## src/rtl/bin2bcd_seq.sv

```systemverilog
// Sequential binary-to-BCD converter (shift-add-3), one input bit per clock.
// Provides a start/busy/done handshake, overflow saturation and a leading-zero mask.
module bin2bcd_seq #(
    parameter int unsigned IN_W   = 10,
    parameter int unsigned DIGITS = 4
) (
    input  logic                  clk,
    input  logic                  reset_n,
    input  logic                  start,
    input  logic [IN_W-1:0]       number,
    output logic                  busy,
    output logic                  done,
    output logic [4*DIGITS-1:0]   bcd,
    output logic                  overflow,
    output logic [DIGITS-1:0]     lz_mask
);

    localparam int unsigned BW = 4 * DIGITS;
    localparam int unsigned CW = $clog2(IN_W + 1);

    localparam logic [CW-1:0]     LAST_CNT  = CW'(IN_W - 1);
    localparam logic [BW-1:0]     ALL_NINES = {DIGITS{4'h9}};
    localparam logic [DIGITS-1:0] LZ_RESET  = {DIGITS{1'b1}} ^ DIGITS'(1);

    typedef enum logic [1:0] {
        StIdle,
        StShift,
        StDone
    } state_e;

    state_e              state_q, state_d;
    logic [IN_W-1:0]     shreg_q, shreg_d;
    logic [BW-1:0]       scratch_q, scratch_d;
    logic                ovf_q, ovf_d;
    logic [CW-1:0]       cnt_q, cnt_d;
    logic                done_q, done_d;
    logic [BW-1:0]       bcd_q, bcd_d;
    logic                overflow_q, overflow_d;
    logic [DIGITS-1:0]   lz_q, lz_d;

    logic [BW-1:0]       adj;
    logic [BW+IN_W-1:0]  shifted;

    // Bit i set when digits DIGITS-1..i are all zero; digit 0 is never masked.
    function automatic logic [DIGITS-1:0] lz_of(input logic [BW-1:0] v);
        logic              run;
        logic [DIGITS-1:0] m;
        m   = '0;
        run = 1'b1;
        for (int i = int'(DIGITS) - 1; i >= 1; i--) begin
            run  = run & (v[4*i +: 4] == 4'd0);
            m[i] = run;
        end
        return m;
    endfunction

    // Per-digit add-3 correction, no carry between digits.
    always_comb begin
        adj = scratch_q;
        for (int i = 0; i < int'(DIGITS); i++) begin
            if (scratch_q[4*i +: 4] >= 4'd5) begin
                adj[4*i +: 4] = scratch_q[4*i +: 4] + 4'd3;
            end
        end
        shifted = {adj, shreg_q} << 1;
    end

    always_comb begin
        state_d    = state_q;
        shreg_d    = shreg_q;
        scratch_d  = scratch_q;
        ovf_d      = ovf_q;
        cnt_d      = cnt_q;
        done_d     = 1'b0;
        bcd_d      = bcd_q;
        overflow_d = overflow_q;
        lz_d       = lz_q;

        unique case (state_q)
            StIdle: begin
                if (start) begin
                    shreg_d   = number;
                    scratch_d = '0;
                    ovf_d     = 1'b0;
                    cnt_d     = '0;
                    state_d   = StShift;
                end
            end
            StShift: begin
                scratch_d = shifted[BW+IN_W-1:IN_W];
                shreg_d   = shifted[IN_W-1:0];
                // A set bit leaving the top digit means the value no longer fits.
                if (adj[BW-1]) begin
                    ovf_d = 1'b1;
                end
                cnt_d = cnt_q + CW'(1);
                if (cnt_q == LAST_CNT) begin
                    state_d = StDone;
                end
            end
            StDone: begin
                done_d     = 1'b1;
                overflow_d = ovf_q;
                bcd_d      = ovf_q ? ALL_NINES : scratch_q;
                lz_d       = ovf_q ? '0 : lz_of(scratch_q);
                state_d    = StIdle;
            end
            default: begin
                state_d = StIdle;
            end
        endcase
    end

    always_ff @(posedge clk) begin
        if (!reset_n) begin
            state_q    <= StIdle;
            shreg_q    <= '0;
            scratch_q  <= '0;
            ovf_q      <= 1'b0;
            cnt_q      <= '0;
            done_q     <= 1'b0;
            bcd_q      <= '0;
            overflow_q <= 1'b0;
            lz_q       <= LZ_RESET;
        end else begin
            state_q    <= state_d;
            shreg_q    <= shreg_d;
            scratch_q  <= scratch_d;
            ovf_q      <= ovf_d;
            cnt_q      <= cnt_d;
            done_q     <= done_d;
            bcd_q      <= bcd_d;
            overflow_q <= overflow_d;
            lz_q       <= lz_d;
        end
    end

    assign busy     = (state_q != StIdle);
    assign done     = done_q;
    assign bcd      = bcd_q;
    assign overflow = overflow_q;
    assign lz_mask  = lz_q;

endmodule

```

## config.mk

```make
export PLATFORM = ihp-sg13g2
export DESIGN_NAME = bin2bcd_seq
export DESIGN_NICKNAME = d
export VERILOG_FILES = /design/src/rtl/bin2bcd_seq.sv
export SDC_FILE = /design/constraint.sdc
export NUM_CORES = 1
export LEC_CHECK = 0
export BUFFER_PORTS_ARGS = -buffer_cell sg13g2_buf_2
export CAP_MARGIN = 10
export CORE_ASPECT_RATIO = 0.8
export CORE_UTILIZATION = 62
export DETAILED_ROUTE_END_ITERATION = 7
export PLACE_DENSITY = 0.87
export SLEW_MARGIN = 10
export SYNTH_ARGS = -nofsm -noshare
export SYNTH_HDL_FRONTEND = slang
export SYNTH_SLANG_ARGS = --single-unit
```

## constraint.sdc

```tcl
create_clock -name clk -period 1.69 [get_ports clk]
set_input_delay 0.2535 -clock clk [delete_from_list [all_inputs] [get_ports clk]]
set_output_delay 0.2535 -clock clk [all_outputs]
set_load 0.01 [all_outputs]
```

Word-level counts from Yosys, hierarchy flattened --
Cells that the tools add are included.
Word-level totals: ROM bits 0, memories kept 0, input port bits 13, RAM bits 0, latch bits 0, flip-flop bits (word level) 55, word-level logic and storage cells 54, output and inout port bits 23
Cells by class: reduce and logical (&&, ||, !) cells 9, mux-type cells 19, shift-type cells 0, magnitude comparators 4, bitwise gates (word level) 2, $mul 0, div/mod/pow operators 0, add/sub/neg operators 5, equal/unequal tests 6
Operator list (number):
- $mux 16 | 2
- $pmux 16 s2 | 1
- $mux 4 | 6
- $pmux 10 s2 | 1
- $add 4x2->4 const B | 4
- $ge 4x3->1 const B | 4
- $logic_not 4->1 | 3
- $mux 10 | 1
- $pmux 4 s2 | 1
- $ne 2x2->1 const B | 3
- $add 4x1->4 const B | 1
- $eq 4x4->1 const B | 1
- $mux 2 | 2
- $pmux 2 s2 | 1
- $reduce_and 2->1 | 2
- $reduce_bool 2->1 | 2
- $mux 1 | 3
- $reduce_and 3->1 | 1
- $and 1x1->1 | 2
- $eq 2x1->1 const B | 1
- $eq 2x2->1 const B | 1
- $logic_not 2->1 | 1
- $pmux 1 s2 | 1

Logic depth before layout (Yosys ltp) --
depth after elaboration 4, depth in mapped cells 6

Worst setup path after synthesis --
OpenSTA, ideal clock, no wires.
path kind input port to flip-flop, start point in start, end point reg scratch_q[14], required time 1.562 ns, arrival 0.738 ns, slack 0.824 ns, cell stages on the path 5, library setup time 0.128 ns, cells stage by stage or2_1 a21oi_2 buf_2 nand2_1 o21ai_1
Between the ends: word-level cells in the longest chain between the ends 2
Ends and longest elaborated chain:
- start, declared | RTL line 9 | input logic start,
- $ne 2x2->1 (no line)
- $reduce_and 2->1 (no line)
- end signal, assigned | RTL line 128 | scratch_q <= scratch_d;
- end, declared | RTL line 33 | logic [BW-1:0] scratch_q, scratch_d;
No other way between the ends. A chain may end at the register's enable or synchronous reset.

Worst setup path in the final report --
start point reg state_q[0], end point reg shreg_q[9]
Between the ends: word-level cells in the longest chain between the ends 3, elaborated cells between the ends (all ways) 6, those cells by class eq/ne: 2; mux: 1; reduce/logical: 3
Ends and longest elaborated chain:
- start, declared | RTL line 31 | state_e state_q, state_d;
- start signal, assigned | RTL line 116 | state_q <= StIdle;
- start signal, assigned | RTL line 126 | state_q <= state_d;
- $eq 2x1->1 / $logic_not 2->1 (equally long branches) | RTL line 79 | unique case (state_q)
- $reduce_bool 2->1 (no line) / $ne 2x2->1 (equally long branches)
- $reduce_and 2->1 (no line)
- end signal, assigned | RTL line 127 | shreg_q <= shreg_d;
- end, declared | RTL line 32 | logic [IN_W-1:0] shreg_q, shreg_d;
Parallel ways exist; a longest one is shown, timed or not.

==> impl_metrics.py <==
metrics = {
    "job": {
        "drv_cap": 0,
    },
    "worst_setup_path": {
        "worstPathRequired_ns": 1.79,
        "critical_path_class": "reg2reg",
        "crit_path_end_kind": "register",
        "reg2reg_to": "shreg_q[9]$_SDFFE_PN0P_",
        "worstRegToRegCells": 5,
        "r2r_slack_ns": 0.55,
        "worstReg2RegStart": "state_q[0]$_SDFFE_PN0P_",
        "cp.arrival_ns": 1.24,
        "start_kind": "register",
        "worstPathMaxFanout": 8,
        "crit_path_start": "state_q[0]$_SDFFE_PN0P_",
    },
    "placed_design": {
        "gp_congestion": 0.490,
        "port_buffers": 34,
        "place_ws_ns": 0.591,
        "dp_hpwl_um": 6290,
    },
    "timing": {
        "skew_ns": 0.00586,
        "period_needed_ns": 1.14,
        "relSlewSlack_pct": 90.3,
        "finalHoldViolations": 0,
        "worst_slack_ns": 0.551,
        "drv_fanout": 0,
        "setup_viol": 0,
        "rsz0062_at_grt": "no",
        "timing.setup.tns_ns": 0,
        "drv_slew": 0,
        "post-route-period-util_pct": 67.4,
        "max_freq_ghz": 0.878,
        "worstMarginPinSlew_ns": 0.242,
    },
    "logic_synthesis": {
        "synth_top_area_share_pct": 55.3,
        "ys_seq_elements": 54,
        "avgSynthCellArea_um2": 16.3,
        "ys_top_cells_by_area": "dfrbpq_1, a21oi_1, o21ai_1, nand2_1, nor2_1",
        "synth.largest_area_cell": "dfrbpq_1",
        "ys_warn_count": 1,
        "syn-cell-area_mm2": 0.00478,
        "synth_cell_types": 32,
        "ys_seq_area_share_pct": 55.3,
        "synth_cells": 293,
    },
    "cells_and_area": {
        "syn_to_final_growth_pct": 16.8,
        "drive_gt1_share_pct": 12.9,
        "nFillCells": 327,
        "nets": 409,
        "antenna_cells": 0,
    },
    "drt": {
        "drt_pass1_iterations": 4,
        "ant_nets": 0,
        "viasPerCell": 5.52,
        "wl_per_cell_um": 20.0,
        "drt-total-wl_um": 7930,
        "drt_iter0_drc": 116,
        "vias": 2187,
        "drc_errors": 0,
    },
    "outcome": {
        "outcome": "completed",
    },
    "clock_tree": {
        "clockBufferDepth": 2,
        "root_buffer": "buf_4",
        "clk_latency_ns": 0.23,
        "cts-hold-fix-buffers": 0,
        "ctsResizeCount": 0,
        "clk_pin_slew_worst_paths_ns": 0.05,
        "cts_sinks": 54,
        "cts_setup_buffers": 0,
        "tritoncts": "done",
        "h-tree-depth": 3,
        "cts_buffers": 9,
    },
    "min_path": {
        "worstHoldPathCells": 3,
        "holdPathEnd": "shreg_q[7]$_SDFFE_PN0P_",
        "hold_class": "in2reg",
        "hp-start": "number[7]",
    },
    "global_routing": {
        "grt_first_pass_wirelength_um": 13000,
        "grt_max_degree": 9,
        "grt_pass1_vias": 2199,
        "grt_overflow": 0,
        "grt.total_usage_pct": 7.72,
        "grt_antenna_before_repair": 0,
    },
    "floorplan": {
        "start_util_pct": 64.6,
        "die_w_um": 133,
        "ios": 36,
        "rows": 20,
        "dieArea_mm2": 0.0151,
        "die_height_um": 114,
        "taps": 0,
        "core-area_mm2": 0.00740,
    },
    "power": {
        "powerDensity_mw_per_mm2": 415,
        "ir_drop_uv": 6230,
        "p_leak_nw": 143,
        "total_power_mw": 2.32,
    },
}
-- synthesized netlist by cell type --
| cell type | number |
|---|---|
| inv_2 | 1 |
| nor2b_1 | 1 |
| o21ai_1 | 34 |
| a21oi_2 | 1 |
| a22oi_1 | 5 |
| inv_1 | 9 |
| or2_1 | 6 |
| buf_2 | 7 |
| dfrbpq_1 | 54 |
| buf_8 | 3 |
| nor2_1 | 34 |
| tiehi | 1 |
| nand2_2 | 1 |
| nor3_1 | 26 |
| nand4_1 | 1 |
| buf_4 | 1 |
| xnor2_1 | 5 |
| mux2_1 | 1 |
| tielo | 1 |
| nor4_1 | 1 |
| buf_1 | 5 |
| and2_1 | 1 |
| nand3b_1 | 2 |
| nand3_1 | 8 |
| nor2_2 | 3 |
| nor3_2 | 1 |
| nand2_1 | 34 |
| a21o_1 | 1 |
| nor2b_2 | 1 |
| a221oi_1 | 1 |
| nand2b_1 | 5 |
| a21oi_1 | 38 |
-- through the flow --
stage          cell area (um^2)  cells  util, %  hold WS [ns]
3_5_place_dp               5440    385     73.5         0.294
6_report                   5580    396     75.4         0.189
2_1_floorplan              5170    346        -         0.279
5_1_grt                    5580    396     75.4         0.170
4_1_cts                    5580    396     75.4         0.172
3_3_place_gp               5440    385     73.5         0.284
-- layout make-up --
cell class                      count  area (um^2)  area share, %
Tie cell                           55          399           7.15
Clock inverter                      2         10.9          0.195
Sequential cell                    54         2650           47.4
Clock buffer                        9          131           2.34
Timing Repair Buffer               55          461           8.25
Multi-Input combinational cell    211         1880           33.7
Inverter                           10         56.2           1.01
-- worst max-delay path, stage by stage (launching register included) --
cell and delay [ns]:
dfrbpq_1 0.22, buf_1 0.17, nor2b_2 0.18, buf_1 0.20, a21oi_1 0.10, a221oi_1 0.13
-- state kept, by name (all words and copies together) (netlist names) --
name and count:
lz_mask 3, state_q 2, shreg_q 10, done 1
ovf_q 1, scratch_q 16, bcd 16, overflow 1
cnt_q 4
-- cell families (layout without fill, tap and decap cells) --
kind of cell	count (synthesis)	after routing	synth area share, %
compound gates	80	80	15.7
xor+xnor	5	5	1.52
buf+inv	26	76	5.05
flops	54	54	55.3
mux	1	1	0.380
other cells	2	55	0.304
simple gates	125	125	21.7
-- how the worst max path moves through the flow --
stage | to | slack, ns | cells past startpoint
after floorplan | scratch_q[14]$_SDFFE_PN0P_ | 0.82 | 5
after global placement | shreg_q[9]$_SDFFE_PN0P_ | 0.63 | 5
final | shreg_q[9]$_SDFFE_PN0P_ | 0.55 | 5
after global routing | shreg_q[9]$_SDFFE_PN0P_ | 0.46 | 5
after CTS | shreg_q[9]$_SDFFE_PN0P_ | 0.57 | 5
after detailed placement | shreg_q[9]$_SDFFE_PN0P_ | 0.59 | 5
-- report_power, final --
part | total, mW | switching (mW) | internal (mW)
sequential | 1.75 | 0.0107 | 1.74
combinational | 0.102 | 0.0690 | 0.0331
clock | 0.465 | 0.265 | 0.200
-- per-layer routing --
metal	up-vias	GRT usage [%]	wire, um
Metal3	40	12.7	3610
Metal4	0	0	159
Metal2	954	19.0	4160
Metal5	-	0	0
Metal1	1193	-	-
-- cell usage in the layout (no fill, tap or decap), types with 2 or more instances in the layout --
master / instances
dfrbpq_1: 54
tiehi: 54
a21oi_1: 38
nand2_1: 34
nor2_1: 34
o21ai_1: 34
buf_2: 34
nor3_1: 26
buf_1: 21
inv_1: 11
buf_4: 9
nand3_1: 8
or2_1: 6
nand2b_1: 5
xnor2_1: 5
a22oi_1: 5
nor2_2: 3
nand3b_1: 2
(Power assumes the default switching activity.)
